**config.mk**
```make
export PLATFORM = asap7
export DESIGN_NAME = sign_led_driver
export DESIGN_NICKNAME = d
export VERILOG_FILES = /design/src/rtl/sign_led_driver_pkg.sv /design/src/rtl/sign_led_driver_tick_divider.sv /design/src/rtl/sign_led_driver.sv
export SDC_FILE = /design/constraint.sdc
export NUM_CORES = 1
export LEC_CHECK = 0
export ABC_AREA = 1
export BUFFER_PORTS_ARGS = -buffer_cell BUFx2_ASAP7_75t_R
export CORE_MARGIN = 1
export CORE_UTILIZATION = 38
export CORNER = BC
export CTS_CLUSTER_DIAMETER = 10
export CTS_CLUSTER_SIZE = 16
export DETAILED_ROUTE_END_ITERATION = 12
export PLACE_DENSITY = 0.66
export SLEW_MARGIN = 25
export SYNTH_ARGS = -nofsm -noshare
export SYNTH_HDL_FRONTEND = slang
export SYNTH_SLANG_ARGS = --single-unit
```
**constraint.sdc**
```tcl
# times in ps, capacitances in fF
create_clock -name clk_i -period 220 [get_ports clk_i]
set_clock_uncertainty 15 [all_clocks]
set_input_delay 44 -clock clk_i [delete_from_list [all_inputs] [get_ports clk_i]]
set_output_delay 44 -clock clk_i [all_outputs]
set_load 0.5 [all_outputs]
```
**src/rtl/sign_led_driver_pkg.sv**
```systemverilog
// Shared types and width helpers for the sign LED driver.
package sign_led_driver_pkg;

   // Flash sequencer states; the unused encoding 2'd3 recovers to StIdle.
   typedef enum logic [1:0] {
      StIdle = 2'd0,
      StOn   = 2'd1,
      StOff  = 2'd2
   } state_e;

   // Bits needed for a counter running 0..div-1 (div >= 2).
   function automatic int unsigned div_cnt_width(input int unsigned div);
      return (div <= 2) ? 1 : $clog2(div);
   endfunction

   // Bits needed for a phase timer loaded with up to max(a, b) - 1.
   function automatic int unsigned timer_width(input int unsigned a, input int unsigned b);
      int unsigned m;
      m = (a > b) ? a : b;
      return (m <= 2) ? 1 : $clog2(m);
   endfunction

endpackage

```
**src/rtl/sign_led_driver_tick_divider.sv**
```systemverilog
// Free-running cycle divider: pulses tick_o every DIV cycles, restartable via clr_i.
module sign_led_driver_tick_divider
   import sign_led_driver_pkg::*;
#(
   parameter int unsigned DIV = 100_000
) (
   input  logic clk_i,
   input  logic rst_i,
   input  logic clr_i,
   output logic tick_o
);

   localparam int unsigned CntW = div_cnt_width(DIV);
   localparam logic [CntW-1:0] CntLast = CntW'(DIV - 1);

   logic [CntW-1:0] cnt_q, cnt_d;

   assign tick_o = (cnt_q == CntLast);

   // Next count: restart on clear or wrap after the terminal count.
   always_comb begin
      cnt_d = cnt_q + 1'b1;
      if (clr_i || tick_o) begin
         cnt_d = '0;
      end
   end

   // Count register with synchronous reset.
   always_ff @(posedge clk_i) begin
      if (rst_i) begin
         cnt_q <= '0;
      end else begin
         cnt_q <= cnt_d;
      end
   end

endmodule

```
**src/rtl/sign_led_driver.sv**
```systemverilog
// Turns single-cycle event pulses into fixed-length LED flashes separated by dark gaps,
// queueing events that arrive while a flash is running.
module sign_led_driver
   import sign_led_driver_pkg::*;
#(
   parameter int unsigned DIV       = 100_000,
   parameter int unsigned ON_TICKS  = 200,
   parameter int unsigned OFF_TICKS = 100,
   parameter int unsigned CNT_W     = 3
) (
   input  logic             clk_i,
   input  logic             rst_i,
   input  logic             sign_i,
   output logic             led_o,
   output logic             busy_o,
   output logic [CNT_W-1:0] pending_o,
   output logic             overflow_o
);

   localparam int unsigned TimerW = timer_width(ON_TICKS, OFF_TICKS);
   localparam logic [TimerW-1:0] OnLoad  = TimerW'(ON_TICKS - 1);
   localparam logic [TimerW-1:0] OffLoad = TimerW'(OFF_TICKS - 1);
   localparam logic [CNT_W-1:0]  PendMax = {CNT_W{1'b1}};

   state_e            state_q, state_d;
   logic [TimerW-1:0] timer_q, timer_d;
   logic [CNT_W-1:0]  pend_q, pend_d;
   logic              ovf_q, ovf_d;
   logic              led_q, led_d;
   logic              tick;
   logic              clr;
   logic              start;

   // Divider restarts on every state change and is parked at zero while idle.
   assign clr = (state_q == StIdle) || (state_d != state_q);

   sign_led_driver_tick_divider #(
      .DIV (DIV)
   ) u_tick_divider (
      .clk_i  (clk_i),
      .rst_i  (rst_i),
      .clr_i  (clr),
      .tick_o (tick)
   );

   // FSM next state and phase timer; a phase ends on the tick seen with the timer at zero.
   always_comb begin
      state_d = state_q;
      timer_d = timer_q;
      start   = 1'b0;
      case (state_q)
         StIdle: begin
            if (pend_q != '0) begin
               start   = 1'b1;
               state_d = StOn;
               timer_d = OnLoad;
            end
         end
         StOn: begin
            if (tick) begin
               if (timer_q == '0) begin
                  state_d = StOff;
                  timer_d = OffLoad;
               end else begin
                  timer_d = timer_q - 1'b1;
               end
            end
         end
         StOff: begin
            if (tick) begin
               if (timer_q == '0) begin
                  state_d = StIdle;
               end else begin
                  timer_d = timer_q - 1'b1;
               end
            end
         end
         default: begin
            state_d = StIdle;
            timer_d = '0;
         end
      endcase
   end

   // Pending queue depth and sticky overflow; a coincident sign and start cancel out.
   always_comb begin
      pend_d = pend_q;
      ovf_d  = ovf_q;
      if (sign_i && !start) begin
         if (pend_q == PendMax) begin
            ovf_d = 1'b1;
         end else begin
            pend_d = pend_q + 1'b1;
         end
      end else if (start && !sign_i) begin
         pend_d = pend_q - 1'b1;
      end
   end

   // LED is registered from the next state so it tracks the ON phase exactly.
   always_comb begin
      led_d = (state_d == StOn);
   end

   // State, timer, queue and output registers with synchronous reset.
   always_ff @(posedge clk_i) begin
      if (rst_i) begin
         state_q <= StIdle;
         timer_q <= '0;
         pend_q  <= '0;
         ovf_q   <= 1'b0;
         led_q   <= 1'b0;
      end else begin
         state_q <= state_d;
         timer_q <= timer_d;
         pend_q  <= pend_d;
         ovf_q   <= ovf_d;
         led_q   <= led_d;
      end
   end

   assign led_o      = led_q;
   assign busy_o     = (state_q != StIdle);
   assign pending_o  = pend_q;
   assign overflow_o = ovf_q;

endmodule

```
**asap7_excerpts/config.mk**
```make
# Some lines of asap7/config.mk
# A value set with ?= is a default, which the design's own settings replace.
export DONT_USE_CELLS          = *x1p*_ASAP7* *xp*_ASAP7*
export DONT_USE_CELLS          += SDF* ICG*
export PLACE_DENSITY ?= 0.60
export MIN_ROUTING_LAYER       ?= M2
export MIN_CLK_ROUTING_LAYER   ?= M4
export MAX_ROUTING_LAYER       ?= M7
```
**asap7_excerpts/tech.lef**
```lef
# Some lines of asap7/lef/asap7_tech_1x_201209.lef
LAYER M2
  TYPE ROUTING ;
  DIRECTION HORIZONTAL ;
  WIDTH 0.018 ;
  PITCH 0.045 0.036 ;
END M2
LAYER M3
  TYPE ROUTING ;
  DIRECTION VERTICAL ;
  PITCH 0.036 ;
  WIDTH 0.018 ;
END M3
LAYER M4
  TYPE ROUTING ;
  DIRECTION HORIZONTAL ;
  PITCH 0.048 ;
  WIDTH 0.024 ;
END M4
LAYER M5
  TYPE ROUTING ;
  DIRECTION VERTICAL ;
  PITCH 0.048 ;
  WIDTH 0.024 ;
END M5
LAYER M6
  TYPE ROUTING ;
  DIRECTION HORIZONTAL ;
  PITCH 0.064 ;
  WIDTH 0.032 ;
END M6
LAYER M7
  TYPE ROUTING ;
  DIRECTION VERTICAL ;
  PITCH 0.064 ;
  WIDTH 0.032 ;
  TYPE ROUTING ;
  DIRECTION VERTICAL ;
END M7
# Some lines of asap7/lef/asap7sc7p5t_28_R_1x_220121a.lef
SITE asap7sc7p5t
  CLASS CORE ;
  SIZE 0.054 BY 0.270 ;
END asap7sc7p5t
```
**asap7_excerpts/setRC.tcl**
```tcl
# Some lines of asap7/setRC.tcl
# kohm/um and fF/um, for estimates until the routed wires are extracted.
set_layer_rc -layer M2 -resistance 4.62311E-02 -capacitance 1.84542E-01
set_layer_rc -layer M3 -resistance 3.63251E-02 -capacitance 1.53955E-01
set_layer_rc -layer M4 -resistance 2.03083E-02 -capacitance 1.89434E-01
set_layer_rc -layer M5 -resistance 1.93005E-02 -capacitance 1.71593E-01
set_layer_rc -layer M6 -resistance 1.18619E-02 -capacitance 1.76146E-01
set_layer_rc -layer M7 -resistance 1.25311E-02 -capacitance 1.47030E-01
set_wire_rc -signal -resistance 3.23151E-02 -capacitance 1.73323E-01
set_wire_rc -clock -resistance 5.13971E-02 -capacitance 1.44549E-01
```
**asap7_excerpts/cells.lib**
```liberty
/* Excerpt of the cell library that the flow read, with its values unchanged. Cells: for some kinds
   of gate, the type with the most total area after synthesis of the first run. It also covers part
   of the worst setup path after synthesis of the first run. Some of that path's arcs have their
   delay table, in full. All files have the units and conditions of the first. Other cells,
   attributes and tables are omitted. */
/* asap7/lib/NLDM/asap7sc7p5t_OA_RVT_FF_nldm_211120.lib.gz */
library (asap7sc7p5t_OA_RVT_FF_nldm_211120) {
  delay_model : table_lookup;
  capacitive_load_unit (1,ff);
  leakage_power_unit : "1pW";
  time_unit : "1ps";
  voltage_unit : "1V";
  nom_temperature : 0;
  nom_voltage : 0.77;
  operating_conditions (PVT_0P77V_0C) {
    process : 1;
    temperature : 0;
    voltage : 0.77;
  }
  cell (OAI21x1_ASAP7_75t_R) {
    area : 0.11664;
    leakage_power () {
      value : 91.5746;
    }
    pin (Y) {
      direction : output;
      function : "(!A1 * !A2) + (!B)";
    }
    pin (A1) {
      direction : input;
      capacitance : 1.23921;
      rise_capacitance : 1.23921;
      fall_capacitance : 1.22492;
    }
    pin (A2) {
      direction : input;
      capacitance : 1.07892;
      rise_capacitance : 1.07761;
      fall_capacitance : 1.07892;
    }
    pin (B) {
      direction : input;
      capacitance : 1.37889;
      rise_capacitance : 1.37827;
      fall_capacitance : 1.37889;
    }
  }
}
/* asap7/lib/NLDM/asap7sc7p5t_SIMPLE_RVT_FF_nldm_211120.lib.gz */
library (asap7sc7p5t_SIMPLE_RVT_FF_nldm_250407) {
  lu_table_template (delay_template_7x7) {
    variable_1 : input_net_transition;
    variable_2 : total_output_net_capacitance;
  }
  cell (NAND2x1_ASAP7_75t_R) {
    area : 0.08748;
    cell_leakage_power : 73.0228;
    leakage_power () {
      value : 73.0228;
    }
    pin (Y) {
      direction : output;
      function : "(!A) + (!B)";
    }
    pin (A) {
      direction : input;
      capacitance : 1.07898;
      rise_capacitance : 1.07898;
      fall_capacitance : 1.04531;
    }
    pin (B) {
      direction : input;
      capacitance : 1.08055;
      rise_capacitance : 1.07894;
      fall_capacitance : 1.08055;
    }
  }
  cell (NAND2x2_ASAP7_75t_R) {
    area : 0.1458;
    pin (Y) {
      direction : output;
      function : "(!A) + (!B)";
      timing () {
        related_pin : "A";
        timing_sense : negative_unate;
        timing_type : combinational;
        cell_rise (delay_template_7x7) {
          index_1 ("5, 10, 20, 40, 80, 160, 320");
          index_2 ("1.44, 2.88, 5.76, 11.52, 23.04, 46.08, 92.16");
          values ( \
            "7.70223, 9.71987, 13.6363, 21.3366, 36.6264, 67.135, 128.084", \
            "9.34862, 11.3785, 15.3199, 23.0438, 38.3531, 68.8662, 129.848", \
            "12.2252, 14.6549, 18.7669, 26.515, 41.8539, 72.3806, 133.367", \
            "16.3774, 19.5022, 24.8643, 33.517, 48.88, 79.4439, 140.475", \
            "22.4811, 26.5498, 33.5988, 44.9362, 62.9085, 93.5507, 154.657", \
            "31.7285, 37.1278, 46.3945, 61.2255, 84.9883, 121.485, 183.076", \
            "46.8582, 53.7978, 65.5195, 85.1937, 116.415, 164.683, 238.864" \
          );
        }
      }
    }
    pin (A) {
      direction : input;
      capacitance : 2.09909;
      rise_capacitance : 2.09909;
      fall_capacitance : 2.03619;
    }
    pin (B) {
      direction : input;
      capacitance : 2.22176;
      rise_capacitance : 2.21795;
      fall_capacitance : 2.22176;
    }
  }
  cell (NOR2x2_ASAP7_75t_R) {
    area : 0.1458;
    cell_leakage_power : 91.7483;
    leakage_power () {
      value : 91.7483;
    }
    pin (Y) {
      direction : output;
      function : "(!A * !B)";
      timing () {
        related_pin : "B";
        timing_sense : negative_unate;
        timing_type : combinational;
        cell_fall (delay_template_7x7) {
          index_1 ("5, 10, 20, 40, 80, 160, 320");
          index_2 ("1.44, 2.88, 5.76, 11.52, 23.04, 46.08, 92.16");
          values ( \
            "5.86813, 7.70801, 11.1926, 17.9782, 31.4243, 58.2218, 111.784", \
            "7.20706, 9.18673, 12.7118, 19.545, 33.0224, 59.8424, 113.377", \
            "8.93499, 11.553, 15.7468, 22.679, 36.2024, 63.0602, 116.682", \
            "11.2469, 14.6501, 20.1329, 28.7236, 42.6161, 69.531, 123.135", \
            "14.3224, 18.793, 26.023, 37.358, 54.6758, 82.4575, 136.105", \
            "18.4472, 24.3319, 33.7411, 48.7668, 71.5415, 106.529, 162.142", \
            "23.7494, 31.6237, 44.0818, 63.6772, 93.9787, 140.067, 210.148" \
          );
        }
      }
    }
    pin (A) {
      direction : input;
      capacitance : 2.10831;
      rise_capacitance : 2.03878;
      fall_capacitance : 2.10831;
    }
    pin (B) {
      direction : input;
      capacitance : 2.22658;
      rise_capacitance : 2.22658;
      fall_capacitance : 2.22236;
    }
  }
  cell (XOR2x2_ASAP7_75t_R) {
    area : 0.16038;
    cell_leakage_power : 157.72;
    leakage_power () {
      value : 157.72;
    }
    pin (Y) {
      direction : output;
      function : "(A * !B) + (!A * B)";
    }
    pin (A) {
      direction : input;
      capacitance : 0.995826;
      rise_capacitance : 0.918719;
      fall_capacitance : 0.995826;
    }
    pin (B) {
      direction : input;
      capacitance : 1.08174;
      rise_capacitance : 1.08174;
      fall_capacitance : 1.0752;
    }
  }
}
/* asap7/lib/NLDM/asap7sc7p5t_SEQ_RVT_FF_nldm_220123.lib */
library (asap7sc7p5t_SEQ_RVT_FF_nldm_220123) {
  cell (DFFHQNx1_ASAP7_75t_R) {
    area : 0.2916;
    leakage_power () {
      value : 150.698;
    }
    pin (QN) {
      direction : output;
      function : "IQN";
    }
    pin (CLK) {
      direction : input;
      capacitance : 0.52201;
      rise_capacitance : 0.517449;
      fall_capacitance : 0.52201;
    }
    pin (D) {
      direction : input;
      capacitance : 0.62135;
      rise_capacitance : 0.62135;
      fall_capacitance : 0.619256;
    }
    ff (IQN,IQNN) {
      clocked_on : "CLK";
      next_state : "!D";
    }
  }
}
```
* Word-level counts from Yosys, hierarchy flattened
Index checks and enable logic that the tools add are counted.
Operators by class: $mul 0, multiplexer cells 17, equal/unequal tests 11, add/sub/neg operators 4, reduce and logical (&&, ||, !) cells 15, divide/modulo/power cells 0, bitwise operators 0, order comparisons 0, shift-type cells 0
Operator list (number):
- 8-bit 2-to-1 mux | 5
- 8-bit case mux with 3 select lines | 1
- 17-bit by 1-bit adder with 17-bit output (second input constant) | 1
- 17-bit equality test (second input constant) | 1
- 2-bit 2-to-1 mux | 5
- 3-bit 2-to-1 mux | 3
- 8-bit logical NOT | 1
- 8-bit by 1-bit subtractor with 8-bit output (second input constant) | 1
- 2-bit by 1-bit inequality test with 1-bit output (second input constant) | 3
- 2-bit case mux with 3 select lines | 1
- 2-bit by 1-bit equality test with 1-bit output (second input constant) | 2
- 2-bit inequality test (second input constant) | 2
- 2-bit AND reduction | 2
- 4-bit AND reduction | 1
- 2-bit nonzero test | 2
- 3-bit by 1-bit adder with 3-bit output (second input constant) | 1
- 3-bit equality test (second input constant) | 1
- 3-bit nonzero test | 1
- 3-bit by 1-bit subtractor with 3-bit output (second input constant) | 1
- 2-bit equality test (second input constant) | 1
- 1-bit logical AND | 2
- 1-bit logical NOT | 2
- 2-bit logical NOT | 1
- 1-bit logical OR | 2
- other kinds (3) | 4
Storage, ports and cells: bits in writable memories 0, memories kept 0, bits in latches 0, flip-flop bits (word level) 32, bits of input ports 3, output and inout bits 6, memory bits (read-only) 0, word-level logic and storage cells 53

* Longest topological paths before layout
Gate-level depths: netlist of the first run.
depth in word-level cells 8, gate-level depth with buffers 10, mapped depth without buffers 9

* By module
From an unflattened synthesis of the first run, not the netlist that was laid out.
Second synthesis, totals: cells, all modules 241, area, all modules 29.743 µm²
Modules (own cells, without submodules):
- sign_led_driver | sequential area each 4.082 µm², area an instance 15.586 µm², instances 1, cells an instance 132
- sign_led_driver_tick_divider | sequential area each 4.957 µm², area an instance 14.157 µm², instances 1, cells an instance 109

* Worst setup path before layout of the first run
OpenSTA, ideal clock, no wires.
path kind flip-flop to flip-flop, start register u_tick_divider.cnt_q[0], end register u_tick_divider.cnt_q[10], library setup time 15.4 ps, path slack 19.2 ps, period minus slack after synthesis 200.8 ps, data arrival time 170.4 ps, cell stages (with the launch flop) 8, path buffers 0, cell sequence DFFHQNx1 NOR2x2 NAND2x2 NOR2x2 NAND2x1 NOR2x1 XOR2x2 NOR2x2
On the way: cells in the longest elaborated chain, start to end 7
Ends and longest elaborated chain:
- start, declared | RTL line sign_led_driver_tick_divider.sv:16 | logic [CntW-1:0] cnt_q, cnt_d;
- start signal, assigned | RTL line sign_led_driver_tick_divider.sv:33 | cnt_q <= cnt_d;
- 17-bit equality test | RTL line sign_led_driver_tick_divider.sv:18 | assign tick_o = (cnt_q == CntLast);
- 2-bit 2-to-1 mux (on tied branches) | RTL line sign_led_driver.sv:70, sign_led_driver.sv:60
- 2-bit case mux with 3 select lines | RTL line sign_led_driver.sv:51 | case (state_q)
- 2-bit inequality test | RTL line sign_led_driver.sv:35 | assign clr = (state_q == StIdle) || (state_d != state_q);
- 1-bit logical OR | RTL line sign_led_driver.sv:35
- 1-bit logical OR | RTL line sign_led_driver_tick_divider.sv:23 | if (clr_i || tick_o) begin
- 2-bit OR reduction (no source line)
Several ways; a longest one is shown, not always the timed one. A chain may end at the register's enable or synchronous reset.

* Worst setup path after layout of the first run
start register state_q[0], end output port busy_o
On the way: cells in the longest elaborated chain, start to end 1
Ends and longest elaborated chain:
- start, declared | RTL line sign_led_driver.sv:25 | state_e state_q, state_d;
- start signal, assigned | RTL line sign_led_driver.sv:108 | state_q <= StIdle;
- start signal, assigned | RTL line sign_led_driver.sv:114 | state_q <= state_d;
- 2-bit nonzero test | RTL line sign_led_driver.sv:123 | assign busy_o = (state_q != StIdle);
- end, declared | RTL line sign_led_driver.sv:15 | output logic busy_o,
Every way passes these cells.

* Cells and area after synthesis of the first run, for the excerpt's cell types
Cells by type:
- DFFHQNx1 | number 31, area of all instances 9.040 µm²
- NOR2x2 | number 16, area of all instances 2.333 µm²
- NAND2x1 | number 25, area of all instances 2.187 µm²
- OAI21x1 | number 17, area of all instances 1.983 µm²
- XOR2x2 | number 11, area of all instances 1.764 µm²
- NAND2x2 | number 5, area of all instances 0.729 µm²
- types not in the excerpt (22) | number 126, area of all instances 11.300 µm²
- all cells | number 231, area of all instances 29.335 µm²

* Cell delays on the worst setup path before layout of the first run
OpenSTA, ideal clock, no wires.
Launch: path kind flip-flop to flip-flop, clock arrival at the launching flip-flop 0.0 ps
Arc by arc:
- DFFHQNx1 | timing arc CLK -> QN, edge in and out rise -> rise, input slew 0.0 ps, fanout 3, output load 3.22 fF, cell delay 42.1 ps
- NOR2x2 | timing arc A -> Y, edge in and out rise -> fall, input slew 27.8 ps, fanout 5, output load 5.70 fF, cell delay 18.7 ps
- NAND2x2 | timing arc A -> Y, edge in and out fall -> rise, input slew 22.5 ps, fanout 5, output load 7.22 fF, cell delay 21.5 ps
- NOR2x2 | timing arc B -> Y, edge in and out rise -> fall, input slew 29.0 ps, fanout 5, output load 5.13 fF, cell delay 16.7 ps
- NAND2x1 | timing arc B -> Y, edge in and out fall -> rise, input slew 19.7 ps, fanout 4, output load 3.39 fF, cell delay 18.5 ps
- NOR2x1 | timing arc B -> Y, edge in and out rise -> fall, input slew 25.8 ps, fanout 2, output load 3.83 fF, cell delay 19.3 ps
- XOR2x2 | timing arc A -> Y, edge in and out fall -> fall, input slew 27.3 ps, fanout 1, output load 2.11 fF, cell delay 26.6 ps
- NOR2x2 | timing arc A -> Y, edge in and out fall -> rise, input slew 10.5 ps, fanout 1, output load 0.62 fF, cell delay 7.0 ps
End of the path: data arrival time 170.4 ps, required time 189.6 ps, path slack 19.2 ps

==> results of run 1 <==
## synth_stat cells, types with 2 or more instances
cell       n
XNOR2x2    3
NAND2x1   25
AOI21x1   13
NAND3x1    5
DFFHQNx1  31
AND2x2     7
OAI21x1   17
INVx2      5
INVx3      3
AO21x1     8
BUFx6f     2
NOR3x1     3
OR4x1      2
AND3x1    10
OA21x2     4
NOR2x1    24
XOR2x2    11
NOR2x2    16
INVx1     29
NAND2x2    5
## final cells by class
cell class              count  area, um2
fillers                   391       42.0
multi-input cells         158       17.9
flip-flops and latches     31       9.04
inverters                  39       2.01
repair buffers             22       1.92
well taps                  64       1.87
clock buffers               7      0.714
clock inverters             1     0.0729
## critical path, stage by stage (launching register included)
cell and delay, ps:
DFFHQNx1 54, NAND2x2 21, BUFx3 21, BUFx2 14
## kinds of logic (layout without fill, tap and decap cells)
kind of cell    count (synthesis)  in the layout  share of synthesized area
simple gates                  102            102                      0.377
compound gates                 42             42                      0.157
buf+inv                        42             69                     0.0815
flops                          31             31                      0.308
xor+xnor                       14             14                     0.0765
## sequential cells by signal, summed over array words and instances (netlist names)
name and count:
timer_q 8, state_q 2, pending_o 3, overflow_o 1, u_tick_divider.cnt_q 17
## metrics by stage
| step | setup WS (ps) | power, mW | cell area (um2) |
|---|---|---|---|
| 4_1_cts | 10.4 | 1.10 | 33.5 |
| 3_5_place_dp | 17.4 | 0.954 | 32.7 |
| 5_1_grt | 5.65 | 1.14 | 33.5 |
| 3_3_place_gp | 18.1 | 0.951 | 32.7 |
| 6_report | 11.8 | 1.09 | 33.5 |
| 2_1_floorplan | 19.2 | 0.880 | 29.3 |
## power groups by stage
| stage | clock network [mW] | logic [mW] | registers (mW) |
|---|---|---|---|
| 6_report | 0.154 | 0.619 | 0.321 |
| 5_1_grt | 0.164 | 0.649 | 0.324 |
| 4_1_cts | 0.157 | 0.625 | 0.321 |
| 3_5_place_dp | 0 | 0.623 | 0.331 |
| 3_3_place_gp | 0 | 0.622 | 0.330 |
| 2_1_floorplan | 0 | 0.550 | 0.329 |
## worst paths after layout
check	start	to	slack, ps	cells past startpoint
min	rst_i	timer_q[0]	10	2
min reg2reg	pending_o[2]	pending_o[2]	27	1
max reg2reg	pending_o[0]	timer_q[5]	12	9
max	state_q[0]	busy_o	12	3
## layer usage
layer,vias to the layer above,routed length [um],GRT usage
M1,770,-,-
M2,946,178,0.108
M3,37,210,0.105
M4,8,24,0.0182
M5,0,6,0.0115
M6,0,0,0
M7,-,0,0
==> metrics, run 1 <==
status=completed; share of flip-flops with an asynchronous set or reset=0; setup_tns=0 ps; critical path required time=161 ps; total iterations of the first detailed-routing run=3; DR DRC count=0; Die Y-Extent=between 10 and 15 um; H-tree depth=2; max-cap viol count=0; post-route ant nets=0; IO Pins=9; Seq/Total Area, Yosys=0.308; Final period util=0.946; Pint=0.610 mW; syn nets=234; NumNets Final=260; full die area=116 um2; Setup CP Type=reg -> out; power per cell area=32600 nW/um2; hold buffers post-CTS=0; GRT overflow=0; area delta synth->final=14.3%; TritonCTS clock tree=built; drt wl/cell=~1.3 um; die span in x=10.8 um; min cycle time layout=208 ps; commonest non-fill, non-tap cell in the layout=DFFHQNx1; share of layout cells above drive strength 1=0.345; Vias=1761; Final Hold Vio Count=0; placed cells=314; fmax=4.80 GHz; Post-Syn Area=29.3 um2; vias per inst=5.47; wire length of the first global-routing pass=747 um; crit end category=output port; 1st-iter DRT viols=34; clock slew at reported path FFs=24 ps; setup bufs post-CTS=0; Slew HR=0.813; core area=75.6 um2; n_diodes=0; hpwl dp=between 300 and 400 um; Hold WS=9.87 ps; largest net degree at the start of global routing=11; PostCTS Resize Cnt=0; final setup vio count=0; synth warn=1; Placer Congestion=0.508; fin. max-slew vios=0; dominant cell type by area after synthesis=DFFHQNx1; clk sinks=31; num rows=32; CTS Buf Count=5; Slew @ Worst Pin=59.7 ps; RSZ-0062 raised after global routing=no; switch share=0.443; LEAKAGE=20.6 nW; predominant post-synthesis flop cell=DFFHQNx1; Syn Inst Count=approximately 230; CP arrival=149 ps; combinational power share=0.566; Max Root-Sink Buffers=2; Initial Util=0.388; GRT Util Overall=0.0502; Total Routed Length=420 um; Clk Latency, worst-skew pair=38 ps; synthesized area per cell=0.127 um2; Peak VDD IR=8.07 mV; crit start category=flop; top cells by area, synth=DFFHQNx1, NOR2x2, NAND2x1, NOR2x1, OAI21x1; power share of the clock group=0.141; Yosys cell types=28; Net Switching=0.485 mW; register share of total power=0.293; CP Max Fanout=6; fin cells=322; port bufs=8; Seq cells post-synth=31; HP Class=in -> reg; Root Buffer=BUFx2; Core Util, Final=0.444; post-synth top area share=0.308; vias in the first global route=1790; most frequent cells in the layout=DFFHQNx1, INVx1, NAND2x1, NOR2x1, OAI21x1
(Power assumes the default switching activity.)
==> inputs of run 2 (changes only) <==
==> constraint.sdc (replaced) <==
# times in ps, capacitances in fF
create_clock -name clk_i -period 260 [get_ports clk_i]
set_clock_uncertainty 15 [all_clocks]
set_input_delay 52 -clock clk_i [delete_from_list [all_inputs] [get_ports clk_i]]
set_output_delay 52 -clock clk_i [all_outputs]
set_load 0.5 [all_outputs]
==> run 2 against run 1 <==
First-iteration DRC count is 24% lower; total power is 13% lower; utilization is 1.1 points lower; non-clock buffer count is 11 lower; clock power is 10% higher; global-route usage is 0.32 points lower; wire length is 7.1% lower; register-to-register slack better by 34 ps; clock-buffer cell count is 1 higher; die area stayed put.
==> metrics, run 2 (same netlist as run 1, synthesis figures left out) <==
CP arrival=228 ps (+79 ps); clk sinks=31 (unchanged); largest net degree at the start of global routing=11 (unchanged); Biggest register=u_tick_divider.cnt_q; PostCTS Resize Cnt=0 (unchanged); final setup vio count=0 (unchanged); CP top delay family=simple AND/OR/NAND/NOR gates; total iterations of the first detailed-routing run=2 (-1); Final Hold Vio Count=0 (unchanged); port bufs=8 (unchanged); Clk Latency, worst-skew pair=38 ps (about the same); M3 wire len=174 um (-17%); Setup CP Type=reg -> reg; vias in the first global route=1628 (-9.1%); H-tree depth=2 (unchanged); IO Pins=9 (unchanged); Worst path depth=8 (+5); share of layout cells above drive strength 1=0.316 (-0.0292); setup bufs post-CTS=0 (unchanged); min cycle time layout=214 ps; CP Max Fanout=6 (unchanged); fmax=4.68 GHz; hpwl dp=312 um (-6.8%); placement-stage cell area=31.7 um2 (-3.3%); RSZ-0062 raised after global routing=no; LEAKAGE=19.3 nW (-6.4%); Vias=1698 (-3.6%); full die area=116 um2 (unchanged); HP Class=in -> reg; Max Root-Sink Buffers=2 (unchanged); Root Buffer=BUFx2; Placer Congestion=0.508 (about the same); Largest register FFs=17 (unchanged); DR DRC count=0 (unchanged); register-to-register setup slack=46 ps (+34 ps); drt wl/cell=1.25 um (-3.9%); Worst Setup EP=timer_q[5]; max-cap viol count=0 (unchanged); wire length on M4=21 um (-13%); Peak VDD IR=5.95 mV (-26%); crit path buf inv count=1 (-1); clock slew at reported path FFs=24 ps (about the same); NumNets Final=249 (-4.2%); Die Y-Extent=10.8 um (unchanged); worst setup margin=46.2 ps (+34.4 ps); hold buffers post-CTS=0 (unchanged); power per cell area=29000 nW/um2 (-11%); dpl ws=47.5 ps (+30.1 ps); num rows=32 (unchanged); Total Routed Length=390 um (-7.1%); area delta synth->final=11.6%; Critical Path, Cell by Cell=NAND2x2 > NOR2x1 > NAND3x1 > OAI21x1 > BUFx3 > NOR2x2 > NAND2x1 > AOI21x1; Hold WS=18.0 ps (+8.14 ps); critical path required time=274 ps (+113 ps); 1st-iter DRT viols=26 (-24%); worst setup path start=timer_q[0]; most frequent cells in the layout=DFFHQNx1, INVx1, NAND2x1, NOR2x1, OAI21x1; Slew @ Worst Pin=59.0 ps (-0.695 ps); crit end category=flop; crit start category=flop; critical path's largest stage delay=52 ps (-3 ps); Slew HR=0.816 (+0.00217); status=completed; core area=75.6 um2 (unchanged); commonest non-fill, non-tap cell in the layout=DFFHQNx1; vias per inst=5.46 (-0.17%); CTS Buf Count=5 (unchanged); worst-path cell with the longest stage delay=DFFHQNx1; n_diodes=0 (unchanged); TritonCTS clock tree=built; R2R Path Start=timer_q[0]; Initial Util=0.388 (unchanged); die span in x=10.8 um (unchanged); Crit Reg-Reg Endpoint=timer_q[5]; Worst Reg-to-Reg Cells=8 (-1); fin. max-slew vios=0 (unchanged); post-route ant nets=0 (unchanged); setup_tns=0 ps (unchanged); Final period util=0.822; wire length of the first global-routing pass=696 um (-6.8%); GRT Util Overall=0.0470 (-0.00325); fin area=32.7 um2 (-2.4%); GRT overflow=0 (unchanged); WL M2=187 um (+5.1%)
-- run 2: cell count changes in the layout (fill, tap and decap cells not counted), sizes merged --
cell / change
BUF: -10
INV: -1
-- run 2: area by class of cell --
| cell class | instances | area (um2) |
|---|---|---|
| sequential | 31 | 9.04 |
| inverter | 39 | 2.01 |
| fill | 383 | 42.9 |
| timing repair buffer | 11 | 0.846 |
| tap | 64 | 1.87 |
| multi-input combinational | 158 | 17.9 |
| clock buffer | 8 | 1.06 |
-- run 2: where the power goes --
group / switching (mW) / internal [mW] / leakage, nW
Sequential: 0.0406 / 0.233 / 5.06
Clock: 0.0669 / 0.103 / 0.902
Combinational: 0.300 / 0.207 / 13.4
-- run 2: stage by stage --
| stage | std cells | util | power [mW] |
|---|---|---|---|
| 2_1_floorplan | 231 | - | 0.744 |
| 3_3_place_gp | 303 | 0.419 | 0.791 |
| 3_5_place_dp | 303 | 0.419 | 0.792 |
| 6_report | 311 | 0.433 | 0.950 |
| 4_1_cts | 311 | 0.433 | 0.957 |
| 5_1_grt | 311 | 0.433 | 0.988 |
-- run 2: worst register-to-register path, stage by stage (launching register included) --
cell and delay, ps:
DFFHQNx1 52, NAND2x2 20, NOR2x1 21, NAND3x1 24, OAI21x1 12, BUFx3 22
NOR2x2 17, NAND2x1 11, AOI21x1 10
-- run 2: worst min-delay path by stage --
stage / startpoint / endpoint / slack (ps) / cells past startpoint
2_1_floorplan: pending_o[2] / pending_o[2] / 24 / 1
3_3_place_gp: pending_o[2] / pending_o[2] / 25 / 1
3_5_place_dp: pending_o[2] / pending_o[2] / 26 / 1
4_1_cts: rst_i / timer_q[3] / 18 / 2
5_1_grt: rst_i / timer_q[1] / 18 / 2
6_report: rst_i / timer_q[1] / 18 / 2
-- run 2: layer usage --
metal,share of wire,track usage,vias to the layer above
M1,-,-,748
M2,0.48,0.117,907
M3,0.45,0.0846,34
M4,0.054,0.0160,9
M5,0.018,0.0126,0
M6,0,0,0
M7,0,0,-
==> inputs of run 3 (changes only) <==
--- a/config.mk
+++ b/config.mk
@@ -5,7 +5,7 @@
 export SDC_FILE = /design/constraint.sdc
 export NUM_CORES = 1
 export LEC_CHECK = 0
-export ABC_AREA = 1
+export ABC_AREA = 0
 export BUFFER_PORTS_ARGS = -buffer_cell BUFx2_ASAP7_75t_R
 export CORE_MARGIN = 1
 export CORE_UTILIZATION = 38
@@ -13,7 +13,7 @@
 export CTS_CLUSTER_DIAMETER = 10
 export CTS_CLUSTER_SIZE = 16
 export DETAILED_ROUTE_END_ITERATION = 12
-export PLACE_DENSITY = 0.66
+export PLACE_DENSITY = 0.68
 export SLEW_MARGIN = 25
 export SYNTH_ARGS = -nofsm -noshare
 export SYNTH_HDL_FRONTEND = slang
==> constraint.sdc (replaced) <==
# times in ps, capacitances in fF
create_clock -name clk_i -period 190 [get_ports clk_i]
set_clock_uncertainty 15 [all_clocks]
set_input_delay 38 -clock clk_i [delete_from_list [all_inputs] [get_ports clk_i]]
set_output_delay 38 -clock clk_i [all_outputs]
set_load 0.5 [all_outputs]
==> run 3 against run 2 <==
The run now ends with negative setup slack unresolved; cell count is 5.8% higher; worst hold slack worse by 15 ps; clock-buffer cell count down 2; sequential share of layout area down 1.5 points; combinational power down 8.5%; synthesized cell count fell by 15%; worst setup slack worse by 76 ps; utilization grew 8.8 points; critical path type unchanged; critical endpoint unchanged; largest cell class unchanged.
==> metrics, run 3 <==
status=complete, but fails checks; failing checks=negative setup slack; Syn Inst Count=196 (-15%); hpwl dp=346 um (+11%); crit end category=flop; syn nets=199 (-15%); dominant cell type by area after synthesis=DFFHQNx1; WL M2=186 um (-0.53%); post-synth top area share=0.347 (+0.0392); TritonCTS clock tree=built; Placer Congestion=0.536 (+5.6%); combinational power share=0.512 (-0.021); max-cap viol count=0 (unchanged); cell with the most instances after synthesis=DFFHQNx1; vias in the first global route=1898 (+17%); num rows=30 (-6.3%); final setup vio count=26 (+26); Root Buffer=BUFx2; full die area=106 um2 (-9.3%); critical path's largest stage delay=41 ps (-11 ps); clock slew at reported path FFs=24 ps (about the same); Final period util=1.16 (+0.334); Initial Util=0.391 (+0.00333); top routing layer used=M5; xor and xnor area share after synthesis=0.0678 (-0.00875); Crit Reg-Reg Endpoint=timer_q[5]; worst setup margin=-29.6 ps (-75.8 ps); vias per inst=6.20 (+14%); area delta synth->final=33.0%; wire length on M4=23 um (+9.5%); Die Y-Extent=10.3 um (-4.7%); adder-cell share of the synthesized area=0.00504 (+0.00504); DR DRC count=0 (unchanged); CP most frequent cell=OR5x1; M3 wire len=252 um (+45%); NumNets Final=271 (+8.8%); Setup CP Type=reg -> reg; total iterations of the first detailed-routing run=2 (unchanged); wire length of the first global-routing pass=802 um (+15%); synthesized area per cell=0.133 um2 (+4.6%); port bufs=8 (unchanged); Final Hold Vio Count=0 (unchanged); Seq/Total Area, Yosys=0.347 (+0.0392); R2R Path Start=u_tick_divider.cnt_q[4]; core area=66.5 um2 (-12%); fin. max-slew vios=0 (unchanged); worst setup path start=u_tick_divider.cnt_q[4]; H-tree depth=2 (unchanged); post-route ant nets=0 (unchanged); Hold WS=3.33 ps (-14.7 ps); synth warn=1 (unchanged); share of layout cells above drive strength 1=0.483 (+0.167); register-to-register setup slack=-30 ps (-76 ps); Seq cells post-synth=31 (unchanged); HP Class=in -> reg; Largest register FFs=17 (unchanged); predominant post-synthesis flop cell=DFFHQNx1; top cells by area, synth=DFFHQNx1, AND3x1, OR4x1, OAI21x1, NAND2x1; Worst Setup EP=timer_q[5]; Power Total=0.906 mW (-4.7%); power share of the clock group=0.153 (-0.026); GRT Util Overall=0.0581 (+0.0111); CTS Buf Count=5 (unchanged); CP arrival=232 ps (+4 ps); share of flip-flops with an asynchronous set or reset=0 (unchanged); Biggest register=u_tick_divider.cnt_q; Critical Path, Cell by Cell=OR5x1 > OR4x1 > OA31x2 > OR5x1 > NAND3x1; Slew @ Worst Pin=44.0 ps (-15.0 ps); min cycle time layout=220 ps (+5.82 ps); Yosys cell types=32 (+14%); drt wl/cell=1.45 um (+16%); Peak VDD IR=4.70 mV (-21%); Worst Reg-to-Reg Cells=5 (-3); register share of total power=0.335 (+0.047); GRT overflow=0 (unchanged); crit start category=flop; Compound-Gate Fraction of Synth Area=0.151 (-0.00636); most frequent cells in the layout=BUFx3, DFFHQNx1, AND3x1, INVx1; RSZ-0062 raised after global routing=yes; fmax=4.55 GHz (-2.7%); placed cells=308 (+1.7%); Post-Syn Area=26.0 um2 (-11%); worst-path cell with the longest stage delay=DFFHQNx1; largest family of logic cells by synthesized area=simple AND/OR/NAND/NOR gates; Net Switching=0.310 mW (-24%); commonest non-fill, non-tap cell in the layout=BUFx3; power per cell area=26200 nW/um2 (-9.8%); Pint=0.596 mW (+9.7%); post-synthesis simple-gate area fraction=0.364 (-0.0132); LEAKAGE=25.4 nW (+31%); 1st-iter DRT viols=16 (-38%); clk sinks=31 (unchanged); Vias=2041 (+20%); setup_tns=-554 ps (-554 ps); critical path required time=202 ps (-71 ps); Max Root-Sink Buffers=2 (unchanged); largest net degree at the start of global routing=14 (+3); Total Routed Length=477 um (+22%); most frequent cells after synthesis=DFFHQNx1, AND3x1, INVx1, NAND2x1, OR4x1; hold buffers post-CTS=0 (unchanged); Slew HR=0.863 (+0.0470); switch share=0.342 (-0.0860); fin cells=329 (+5.8%); die span in x=10.3 um (-4.7%); Clk Latency, worst-skew pair=38 ps (about the same); n_diodes=0 (unchanged); IO Pins=9 (unchanged); CP Max Fanout=6 (unchanged)
## run 3: cell types whose count changed after synthesis, moves of 11 or more
cell,delta
NOR2x2,-16
AOI21x1,-12
INVx1,-13
NOR2x1,-18
OR4x1,+11
NAND2x1,-11
## run 3: stage by stage
step	cell area (um2)	setup slack (ps)	util
CTS	34.4	-27.9	0.518
detailed placement	32.5	-29.1	0.489
finish	34.6	-29.6	0.521
global placement	32.5	-25.8	0.489
floorplan	26.1	-43.8	-
global route	34.6	-34.2	0.521
## run 3: power groups by stage
stage          logic, mW  clock network [mW]  registers (mW)
2_1_floorplan      0.321                   0           0.319
3_3_place_gp       0.438                   0           0.314
5_1_grt            0.479               0.148           0.305
3_5_place_dp       0.438                   0           0.314
6_report           0.464               0.139           0.303
4_1_cts            0.461               0.141           0.304
## run 3: worst max-delay path: cells and delay by family, from the launching register on
kind	cells	cell delay [ps]
compound gates	1	28
flops	1	41
simple gates	4	123
## run 3: logic make-up after synthesis
| logic type | after synthesis |
|---|---|
| AOI/OAI and AO/OA | 29 |
| xor gates and xnor gates | 11 |
| adders and majority gates | 1 |
| buffers and inverters | 28 |
| DFF | 31 |
| and+or+nand+nor | 96 |
## run 3: repair_timing
| action | 4_1_cts | 5_1_grt |
|---|---|---|
| gates resized for setup | 4 | 4 |
| pin swaps | 8 | 2 |
| endpoints found under the setup margin | 28 | 30 |
| endpoints found under the hold margin | 0 | 0 |
| setup buffers | 10 | 1 |
| cloned | 2 | 0 |
## run 3: per-layer routing
metal	up-vias	track usage
M7	-	0
M6	0	0
M5	0	0.0206
M4	14	0.0157
M3	74	0.125
M2	1110	0.118
M1	843	-
## run 3: layout make-up
cell class	instances	area (um2)
multi-input cells	138	15.8
clock buffers	6	0.437
inverters	16	0.729
fillers	341	31.9
repair buffers	76	6.72
flip-flops and latches	31	9.04
well taps	60	1.75
clock inverters	2	0.146
## run 3: worst min-delay path by stage
| stage | start | endpoint | cells past startpoint |
|---|---|---|---|
| after floorplan | overflow_o | overflow_o | 1 |
| after global placement | overflow_o | overflow_o | 1 |
| after detailed placement | overflow_o | overflow_o | 1 |
| after CTS | rst_i | overflow_o | 2 |
| after global routing | rst_i | overflow_o | 2 |
| final | rst_i | overflow_o | 2 |
